<file path="config.mk">
export PLATFORM = ihp-sg13g2
export DESIGN_NAME = taxi_occupancy_tracker_flat
export DESIGN_NICKNAME = d
export VERILOG_FILES = /design/src/rtl/taxi_occupancy_tracker_if.sv /design/src/rtl/taxi_occupancy_tracker.sv /design/src/flat_wrapper.sv
export SDC_FILE = /design/constraint.sdc
export NUM_CORES = 1
export LEC_CHECK = 0
export ABC_AREA = 1
export BUFFER_PORTS_ARGS = -buffer_cell sg13g2_buf_2
export CAP_MARGIN = 5
export CORE_MARGIN = 35
export CORE_UTILIZATION = 50
export CTS_BUF_LIST = sg13g2_buf_2 sg13g2_buf_4 sg13g2_buf_8
export CTS_CLUSTER_DIAMETER = 60
export CTS_CLUSTER_SIZE = 4
export DETAILED_ROUTE_END_ITERATION = 8
export GPL_ROUTABILITY_DRIVEN = 0
export PLACE_DENSITY = 0.73
export SYNTH_ARGS = -nofsm -noshare
export SYNTH_HDL_FRONTEND = slang
export SYNTH_SLANG_ARGS = --single-unit
</file>
<file path="constraint.sdc">
create_clock -name clk -period 2 [get_ports clk]
set_clock_uncertainty 0.05 [all_clocks]
set_input_delay 0.1 -clock clk [delete_from_list [all_inputs] [get_ports clk]]
set_output_delay 0.1 -clock clk [all_outputs]
set_load 0.02 [all_outputs]
</file>
<file path="src/rtl/taxi_occupancy_tracker_if.sv">
// taxi_occupancy_tracker_if: per-door beam samples in, merged occupancy status out
interface taxi_occupancy_tracker_if #(
  parameter int NUM_DOORS = 2,
  parameter int CAPACITY  = 4
);
  localparam int CNT_W = $clog2(CAPACITY + 1);
  logic [NUM_DOORS-1:0]   valid;
  logic [2*NUM_DOORS-1:0] in;
  logic [2:0]             incr_decr_error;
  logic [CNT_W-1:0]       occupancy;
  logic                   full;
  logic                   empty;
  logic [NUM_DOORS-1:0]   door_fault;
  modport master (output valid, in, input incr_decr_error, occupancy, full, empty, door_fault);
  modport slave  (input valid, in, output incr_decr_error, occupancy, full, empty, door_fault);
endinterface

</file>
<file path="src/rtl/taxi_occupancy_tracker.sv">
// taxi_occupancy_tracker: per-door two-beam FSMs merged into one saturating passenger count
module taxi_occupancy_tracker #(
  parameter int NUM_DOORS = 2,
  parameter int CAPACITY  = 4,
  parameter int TIMEOUT   = 16
) (
  input logic clk,
  input logic rst,
  taxi_occupancy_tracker_if.slave bus
);
  localparam int CNT_W = $clog2(CAPACITY + 1);
  localparam int NW    = CNT_W + $clog2(NUM_DOORS) + 2;
  localparam int TW    = $clog2(TIMEOUT + 1);
  typedef enum logic [2:0] {IDLE, ENT_A, ENT_AB, ENT_B, EXT_B, EXT_BA, EXT_A, FAULT} state_t;
  typedef struct packed {
    state_t s;
    logic   ent;
    logic   ext;
    logic   err;
  } tr_t;
  state_t                 state_q [NUM_DOORS];
  state_t                 state_d [NUM_DOORS];
  logic [TW-1:0]          timer_q [NUM_DOORS];
  logic [TW-1:0]          timer_d [NUM_DOORS];
  tr_t                    tr      [NUM_DOORS];
  logic [NUM_DOORS-1:0]   hold;
  logic [NUM_DOORS-1:0]   to;
  logic [CNT_W-1:0]       occupancy_q, occupancy_d;
  logic [2:0]             flags_q, flags_d;
  logic signed [NW-1:0]   net_d, nxt;
  logic                   err_d, rej;
  // Sampled ab is {B, A}; entry walks A -> AB -> B -> clear, exit is the mirror image.
  function automatic tr_t step(input state_t cur, input logic [1:0] ab);
    tr_t t;
    t = tr_t'{cur, 1'b0, 1'b0, 1'b0};
    case (cur)
      IDLE:    t.s = ab == 2'b01 ? ENT_A  : ab == 2'b10 ? EXT_B : ab == 2'b11 ? FAULT : IDLE;
      ENT_A:   t.s = ab == 2'b11 ? ENT_AB : ab == 2'b00 ? IDLE  : ab == 2'b10 ? FAULT : ENT_A;
      ENT_AB:  t.s = ab == 2'b10 ? ENT_B  : ab == 2'b01 ? ENT_A : ab == 2'b00 ? FAULT : ENT_AB;
      ENT_B:   t.s = ab == 2'b00 ? IDLE   : ab == 2'b11 ? ENT_AB : ab == 2'b01 ? FAULT : ENT_B;
      EXT_B:   t.s = ab == 2'b11 ? EXT_BA : ab == 2'b00 ? IDLE  : ab == 2'b01 ? FAULT : EXT_B;
      EXT_BA:  t.s = ab == 2'b01 ? EXT_A  : ab == 2'b10 ? EXT_B : ab == 2'b00 ? FAULT : EXT_BA;
      EXT_A:   t.s = ab == 2'b00 ? IDLE   : ab == 2'b11 ? EXT_BA : ab == 2'b10 ? FAULT : EXT_A;
      default: t.s = ab == 2'b00 ? IDLE   : FAULT;
    endcase
    t.err = cur != FAULT && t.s == FAULT;
    t.ent = cur == ENT_B && ab == 2'b00;
    t.ext = cur == EXT_A && ab == 2'b00;
    return t;
  endfunction
  always_comb begin
    net_d = '0;
    err_d = 1'b0;
    for (int d = 0; d < NUM_DOORS; d++) begin
      tr[d]      = bus.valid[d] ? step(state_q[d], bus.in[2*d +: 2]) : tr_t'{state_q[d], 1'b0, 1'b0, 1'b0};
      hold[d]    = state_q[d] != IDLE && state_q[d] != FAULT && tr[d].s == state_q[d];
      to[d]      = hold[d] && timer_q[d] == TW'(TIMEOUT - 1);
      timer_d[d] = hold[d] && !to[d] ? timer_q[d] + 1'b1 : '0;
      state_d[d] = to[d] ? IDLE : tr[d].s;
      err_d      = err_d | tr[d].err | to[d];
      net_d      = net_d + (tr[d].ent ? NW'(1) : NW'(0)) - (tr[d].ext ? NW'(1) : NW'(0));
    end
    nxt         = net_d + $signed(NW'(occupancy_q));
    rej         = nxt[NW-1] || nxt > NW'(CAPACITY);
    occupancy_d = rej ? occupancy_q : nxt[CNT_W-1:0];
    flags_d     = {!rej && !net_d[NW-1] && net_d != '0, !rej && net_d[NW-1], err_d | rej};
  end
  always_ff @(posedge clk or negedge rst) begin
    if (!rst) begin
      state_q     <= '{default: IDLE};
      timer_q     <= '{default: '0};
      occupancy_q <= '0;
      flags_q     <= '0;
    end else begin
      state_q     <= state_d;
      timer_q     <= timer_d;
      occupancy_q <= occupancy_d;
      flags_q     <= flags_d;
    end
  end
  assign bus.incr_decr_error = flags_q;
  assign bus.occupancy       = occupancy_q;
  assign bus.full            = occupancy_q == CNT_W'(CAPACITY);
  assign bus.empty           = occupancy_q == '0;
  for (genvar g = 0; g < NUM_DOORS; g++) begin : g_fault
    assign bus.door_fault[g] = state_q[g] == FAULT;
  end
endmodule

</file>
<file path="src/flat_wrapper.sv">
// flat-port wrapper written by rule: the top's interface ports become plain ports
module taxi_occupancy_tracker_flat 
#(
  parameter int NUM_DOORS = 2,
  parameter int CAPACITY  = 4,
  parameter int TIMEOUT   = 16
)
  (clk, rst, bus_valid, bus_in, bus_incr_decr_error, bus_occupancy, bus_full, bus_empty, bus_door_fault);
  taxi_occupancy_tracker_if #(.NUM_DOORS(NUM_DOORS), .CAPACITY(CAPACITY)) bus_i ();
  input logic clk;
  input logic rst;
  input wire logic [$bits(bus_i.valid)-1:0] bus_valid;
  input wire logic [$bits(bus_i.in)-1:0] bus_in;
  output wire logic [$bits(bus_i.incr_decr_error)-1:0] bus_incr_decr_error;
  output wire logic [$bits(bus_i.occupancy)-1:0] bus_occupancy;
  output wire logic [$bits(bus_i.full)-1:0] bus_full;
  output wire logic [$bits(bus_i.empty)-1:0] bus_empty;
  output wire logic [$bits(bus_i.door_fault)-1:0] bus_door_fault;
  assign bus_i.valid = bus_valid;
  assign bus_i.in = bus_in;
  assign bus_incr_decr_error = bus_i.incr_decr_error;
  assign bus_occupancy = bus_i.occupancy;
  assign bus_full = bus_i.full;
  assign bus_empty = bus_i.empty;
  assign bus_door_fault = bus_i.door_fault;
  taxi_occupancy_tracker #(.NUM_DOORS(NUM_DOORS), .CAPACITY(CAPACITY), .TIMEOUT(TIMEOUT)) u_core (.clk(clk), .rst(rst), .bus(bus_i));
endmodule
</file>
==> flow_summary_export.csv, run 1 <==
group,metric,value,unit
routing,dr.pass1.iters,4,
cts,cts_made_buffers,5,
die,die_y,148,um
timing,period_share,85.4,%
final_layout,drive_gt1_share,18.2,%
global_route,antenna_found_initial,0,
global_route,grt_pass1_vias,1528,
timing,drv_fanout,0,
logic_synthesis,yosys_warnings,1,
power_and_ir_drop,p_int,0.00115,W
timing,fin_setup_tns,0,ns
logic_synthesis,yosysSeqAreaShare,35.5,%
logic_synthesis,yosysTopAreaCellShare,35.5,%
timing,rsz0062_at_grt,"no",
final_layout,nets,277,
global_route,grt_pass1_wl,8700,um
power_and_ir_drop,clock_power_share,10.3,%
worst_setup_path,reg2reg_to,"u_core.bus.incr_decr_error[0]$_DFF_PN0_",
cts,clock-root-buffer,"buf_4",
global_route,grtUsageTotal,3.36,%
final_layout,design_area,3210,sq um
logic_synthesis,syn_nets,251,
routing,drc_errors,0,
placed_design,place_area,3120,sq um
final_layout,multi_input_area,1650,sq um
worst_setup_path,crit_required,2.03,ns
worst_setup_path,startpoint_type,"flip-flop",
worst_setup_path,worstRegToRegCells,12,
global_route,grt_max_degree,9,
power_and_ir_drop,vdd_drop_max,3800,uV
final_layout,final_cells,269,
routing,avgViaCountPerCell,5.86,
routing,wl_per_cell,19.2,um
final_layout,register_area,1080,sq um
power_and_ir_drop,p_switching,0.000698,W
cts,cts_tree,"built",
routing,routed_wl,5170,um
timing,relSlewSlack,91.0,%
worst_setup_path,reg2reg_slack,0.29,ns
cts,clock_sinks,22,
power_and_ir_drop,power.density,576,nW/um^2
routing,drt-initial-drc-count,113,
cts,clock_latency,0.19,ns
placed_design,dp_hpwl,4210,um
logic_synthesis,yosysTopAreaCell,"dfrbpq_1",
min_path,hold_path_class,"in -> async",
timing,whs,0.102,ns
logic_synthesis,ys_ff_latch,22,
power_and_ir_drop,power_frac_comb,42.9,%
worst_setup_path,r2r-start,"u_core.state_q[0]$_DFF_PN0_",
placed_design,dp_cells,262,
routing,drtAntennaViolNets,0,
timing,fin_ws,0.292,ns
die,die_x,148,um
timing,hold_viol,0,
cts,cts_hold_buffers,0,
cts,clockBufferDepth,2,
die,ios,18,
worst_setup_path,cp_max_fo,5,
die,initial_core_util,54.4,%
power_and_ir_drop,swShare,37.8,%
placed_design,preCtsSetupSlack,0.180,ns
logic_synthesis,synth.area.top_cells,"dfrbpq_1 (36%), nand2_1 (11%), nor2_1 (7.4%)",
die,rows,19,
worst_setup_path,cp-end-kind,"flip-flop",
timing,max_freq,586,MHz
timing,tightest_slew,0.227,ns
routing,num_vias,1577,
final_layout,antennaDiodeCount,0,
placed_design,portBuffers,17,
timing,fin_crit,1.71,ns
cts,cts.reportedPaths.clkPinSlew,0.04,ns
logic_synthesis,synth_cell_types,26,
die,dieArea,21900,sq um
job,maxCapViolations,0,
timing,setup_viol,0,
final_layout,area_delta_synth_final,5.68,%
power_and_ir_drop,power_leakage,163,nW
timing,finalMaxSlewViolations,0,
logic_synthesis,synth.avg_cell_area,12.5,sq um
final_layout,fillers,313,
global_route,grt_overflow,0,
logic_synthesis,syn-cell-area,3040,sq um
die,core,5580,sq um
worst_setup_path,crit_type,"reg -> reg",
power_and_ir_drop,power.share.sequential,46.7,%
die,taps,0,
logic_synthesis,syn_inst,243,
outcome,status,"complete, no violations",
worst_setup_path,critPathArrivalTime,1.73,ns
cts,cts_max_level,2,
==> logic make-up (layout without fill, tap and decap cells) <==
group	Yosys count	after routing	share of synthesized area (%)
AO/OA/AOI/OAI	31	31	9.98
flip-flops	22	22	35.5
XOR/XNOR	4	4	1.91
buffers and inverters	37	63	10.5
AND/OR/NAND/NOR	149	149	42.1
==> cell type report <==
class	instances	share of cell area, %
multi-input combinational	184	51.3
sequential	22	33.6
inverter	33	6.33
timing repair buffer	23	6.17
clock buffer	5	2.26
clock inverter	2	0.339
==> cell usage after synthesis <==
| master | n |
|---|---|
| nand2_1 | 47 |
| nor2_1 | 31 |
| inv_1 | 28 |
| dfrbpq_1 | 22 |
| nand3_1 | 22 |
| o21ai_1 | 13 |
| a21oi_1 | 12 |
| nand2_2 | 11 |
| nor3_1 | 11 |
| nor2_2 | 7 |
| nor2b_1 | 5 |
| nand4_1 | 4 |
| xnor2_1 | 4 |
| buf_8 | 3 |
| inv_2 | 3 |
| nand2b_1 | 3 |
| nor4_1 | 3 |
| a21o_1 | 2 |
| a21oi_2 | 2 |
| a22oi_1 | 2 |
| and3_1 | 2 |
| nand3b_1 | 2 |
| buf_16 | 1 |
| inv_4 | 1 |
| inv_8 | 1 |
| nor3_2 | 1 |
==> metal layers <==
metal	vias up	wire [um]	global-route usage [%]
Metal1	857	-	-
Metal2	698	2770	8.03
Metal3	22	2330	5.64
Metal4	0	77	0
Metal5	-	0	0
==> power groups by stage <==
stage	Clock (W)	Combinational [W]	Sequential (W)
floorplan	0	0.000670	0.000854
global placement	0	0.000785	0.000870
detailed placement	0	0.000787	0.000871
CTS	0.000196	0.000793	0.000863
global route	0.000210	0.000891	0.000876
finish	0.000191	0.000794	0.000864
==> placed cells by master (no fill, tap or decap), drive strengths merged <==
cell    instances
a21oi          14
nor2           38
nand3b          2
buf            28
and3            2
nand3          22
inv            35
nand2b          3
nor4            3
a21o            2
nor3           12
o21ai          13
nand4           4
dfrbpq         22
nand2          58
a22oi           2
nor2b           5
xnor2           4
==> how the worst max path moves through the flow <==
| stage | startpoint | end | slack, ns | cells after the start |
|---|---|---|---|---|
| final | u_core.state_q[0]$_DFF_PN0_ | u_core.bus.incr_decr_error[0]$_DFF_PN0_ | 0.29 | 12 |
| after global routing | u_core.state_q[0]$_DFF_PN0_ | u_core.bus.incr_decr_error[0]$_DFF_PN0_ | 0.06 | 13 |
| after CTS | u_core.state_q[0]$_DFF_PN0_ | u_core.bus.incr_decr_error[0]$_DFF_PN0_ | 0.15 | 12 |
| after detailed placement | u_core.state_q[0]$_DFF_PN0_ | u_core.bus.incr_decr_error[0]$_DFF_PN0_ | 0.18 | 12 |
| after global placement | u_core.state_q[0]$_DFF_PN0_ | u_core.bus.incr_decr_error[0]$_DFF_PN0_ | 0.20 | 12 |
| after floorplan | u_core.state_q[5]$_DFF_PN0_ | u_core.bus.incr_decr_error[0]$_DFF_PN0_ | 0.53 | 15 |
==> registers in the layout (all words and copies together) (netlist names) <==
signal	cells
u_core.bus.incr_decr_error	3
u_core.bus.occupancy	3
u_core.state_q	6
u_core.timer_q	10
==> critical path: stages (launching register included) <==
cell      delay (ns)
dfrbpq_1        0.29
buf_1           0.17
nand2_1         0.08
and3_1          0.09
nor4_1          0.18
nor2_1          0.10
o21ai_1         0.11
nand3_1         0.10
nor2_1          0.12
inv_2           0.07
nor3_2          0.14
nor2_1          0.07
nand2b_1        0.04
==> timing repair <==
action / CTS / global route
setup endpoints to repair: 0 / 4
setup buffers: 0 / 0
resized for setup: 0 / 1
==> through the flow <==
stage	utilization [%]	power, W
2_1_floorplan	-	0.00152
6_report	57.4	0.00185
5_1_grt	57.4	0.00198
4_1_cts	57.3	0.00185
3_5_place_dp	55.8	0.00166
3_3_place_gp	55.8	0.00166
(Power assumes the default switching activity.)
==> run 2: changes to the inputs <==
--- a/config.mk
+++ b/config.mk
@@ -15,7 +15,7 @@
 export CTS_CLUSTER_SIZE = 4
 export DETAILED_ROUTE_END_ITERATION = 8
 export GPL_ROUTABILITY_DRIVEN = 0
-export PLACE_DENSITY = 0.73
+export PLACE_DENSITY = 0.7
 export SYNTH_ARGS = -nofsm -noshare
 export SYNTH_HDL_FRONTEND = slang
 export SYNTH_SLANG_ARGS = --single-unit
==> flow_summary_export.csv, run 2 (synthesis results as in run 1) <==
group,metric,value,unit
outcome,status,"complete, no violations",
timing,finalMaxSlewViolations,0,
timing,fin_setup_tns,0,ns
timing,setup_viol,0,
cts,clock_latency,0.19,ns
timing,fin_ws,0.201,ns
global_route,grt_overflow,0,
cts,post_cts_resized,0,
placed_design,dp_cells,264,
worst_setup_path,crit_required,2.02,ns
timing,tightest_slew,0.213,ns
final_layout,final_core_util,57.6,%
timing,fin_crit,1.80,ns
cts,clock_sinks,22,
worst_setup_path,critPathArrivalTime,1.82,ns
worst_setup_path,cp_top_family,"simple AND/OR/NAND/NOR gates",
die,dieArea,21900,sq um
die,initial_core_util,54.4,%
power_and_ir_drop,vdd_drop_max,5710,uV
routing,avgViaCountPerCell,5.89,
cts,clockBufferDepth,2,
cts,cts.reportedPaths.clkPinSlew,0.05,ns
global_route,grtUsageTotal,3.29,%
worst_setup_path,reg2reg_to,"u_core.bus.incr_decr_error[0]$_DFF_PN0_",
routing,drt-initial-drc-count,172,
min_path,hold_path_class,"in -> async",
routing,dr.pass1.iters,4,
final_layout,design_area,3220,sq um
worst_setup_path,startpoint_type,"flip-flop",
worst_setup_path,crit_path_start,"u_core.state_q[0]$_DFF_PN0_",
placed_design,portBuffers,17,
worst_setup_path,worstRegToRegCells,14,
cts,cts_hold_buffers,0,
worst_setup_path,critical_path_buf_inv_count,2,
timing,max_freq,556,MHz
power_and_ir_drop,power.density,572,nW/um^2
cts,cts_max_level,2,
placed_design,place_area,3130,sq um
worst_setup_path,reg2reg_slack,0.20,ns
final_layout,final_cell_mix,"nand2_1 (47), nor2_1 (31), inv_1 (30)",
die,die_y,148,um
timing,drv_fanout,0,
die,taps,0,
cts,post-cts-setup-buffer-count,0,
timing,rsz0062_at_grt,"no",
timing,period_share,89.9,%
worst_setup_path,cp-end-kind,"flip-flop",
worst_setup_path,crit_type,"reg -> reg",
timing,hold_viol,0,
worst_setup_path,cp.depth,14,
final_layout,top_register,"u_core.timer_q",
final_layout,nets,279,
die,die_x,148,um
worst_setup_path,r2r-start,"u_core.state_q[0]$_DFF_PN0_",
die,core,5580,sq um
final_layout,layout_commonest_cell,"nand2_1",
cts,clock-root-buffer,"buf_4",
worst_setup_path,crit_chain,"buf_1, inv_8, nand3_1, nor2_2, nand2_2, nand3_1, nand3_1, nand2_2, nand3_1, nor2_1, nor2_1, a21oi_2, nand2_2, nand2b_1",
worst_setup_path,critPathMaxStageDelay,0.23,ns
routing,drtAntennaViolNets,0,
global_route,grt_pass1_vias,1598,
final_layout,final_cells,271,
routing,routed_wl,5190,um
placed_design,dp_hpwl,4280,um
worst_setup_path,path_common_cell,"nand3_1",
timing,relSlewSlack,91.5,%
die,rows,19,
global_route,grt_pass1_wl,8550,um
routing,wl_per_cell,19.1,um
routing,drc_errors,0,
job,maxCapViolations,0,
final_layout,antennaDiodeCount,0,
worst_setup_path,cp_max_fo,7,
final_layout,largest_reg_flops,10,
placed_design,preCtsSetupSlack,0.235,ns
final_layout,drive_gt1_share,17.7,%
global_route,grt_max_degree,9,
routing,num_vias,1597,
cts,cts_tree,"built",
worst_setup_path,critPathSlowestCell,"dfrbpq_1",
global_route,antenna_found_initial,0,
die,ios,18,
worst_setup_path,cp-endpoint,"u_core.bus.incr_decr_error[0]$_DFF_PN0_",
power_and_ir_drop,power_leakage,158,nW
final_layout,area_delta_synth_final,5.92,%
final_layout,top_regs,"u_core.timer_q x10, u_core.state_q x6",
cts,cts_made_buffers,5,
-- run 2: changes by cell type in the layout (fill, tap and decap cells not counted) --
cell	before	now
buf_1	6	8
nor3_2	2	1
nor3_1	10	11
-- run 2: how the worst min path moves through the flow --
| stage | endpoint | startpoint | slack (ns) | depth (start not counted) |
|---|---|---|---|---|
| 2_1_floorplan | u_core.bus.incr_decr_error[0]$_DFF_PN0_ | rst | 0.15 | 0 |
| 3_3_place_gp | u_core.timer_q[5]$_DFF_PN0_ | u_core.timer_q[5]$_DFF_PN0_ | 0.21 | 1 |
| 3_5_place_dp | u_core.timer_q[5]$_DFF_PN0_ | u_core.timer_q[5]$_DFF_PN0_ | 0.21 | 1 |
| 4_1_cts | u_core.state_q[2]$_DFF_PN0_ | rst | 0.07 | 1 |
| 5_1_grt | u_core.state_q[2]$_DFF_PN0_ | rst | 0.07 | 1 |
| 6_report | u_core.state_q[0]$_DFF_PN0_ | rst | 0.07 | 1 |
-- run 2: per-layer routing --
layer   GRT usage, %  up-vias  wire length, um
Metal1             -      862                -
Metal5             0        -                0
Metal3          5.35       47             2260
Metal2          8.05      688             2740
Metal4        0.0608        0              183
-- run 2: metrics by stage --
stage / power [W] / hold WS, ns
floorplan: 0.00152 / 0.147
global placement: 0.00166 / 0.212
detailed placement: 0.00166 / 0.214
CTS: 0.00185 / 0.0713
global route: 0.00197 / 0.0689
finish: 0.00184 / 0.0745
-- run 2: where the power goes --
part           total (W)  internal, W  switching, W
logic           0.000784     0.000289      0.000495
registers       0.000865     0.000766     0.0000988
clock network   0.000189    0.0000950     0.0000937
total            0.00184      0.00115      0.000687
-- run 2: final cells by class --
class                      instances  area (sq um)
clock buffer                       5          72.6
clock inverter                     2          10.9
fill                             335          2370
inverter                          33           203
multi-input combinational        184          1640
sequential                        22          1080
timing repair buffer              25           212
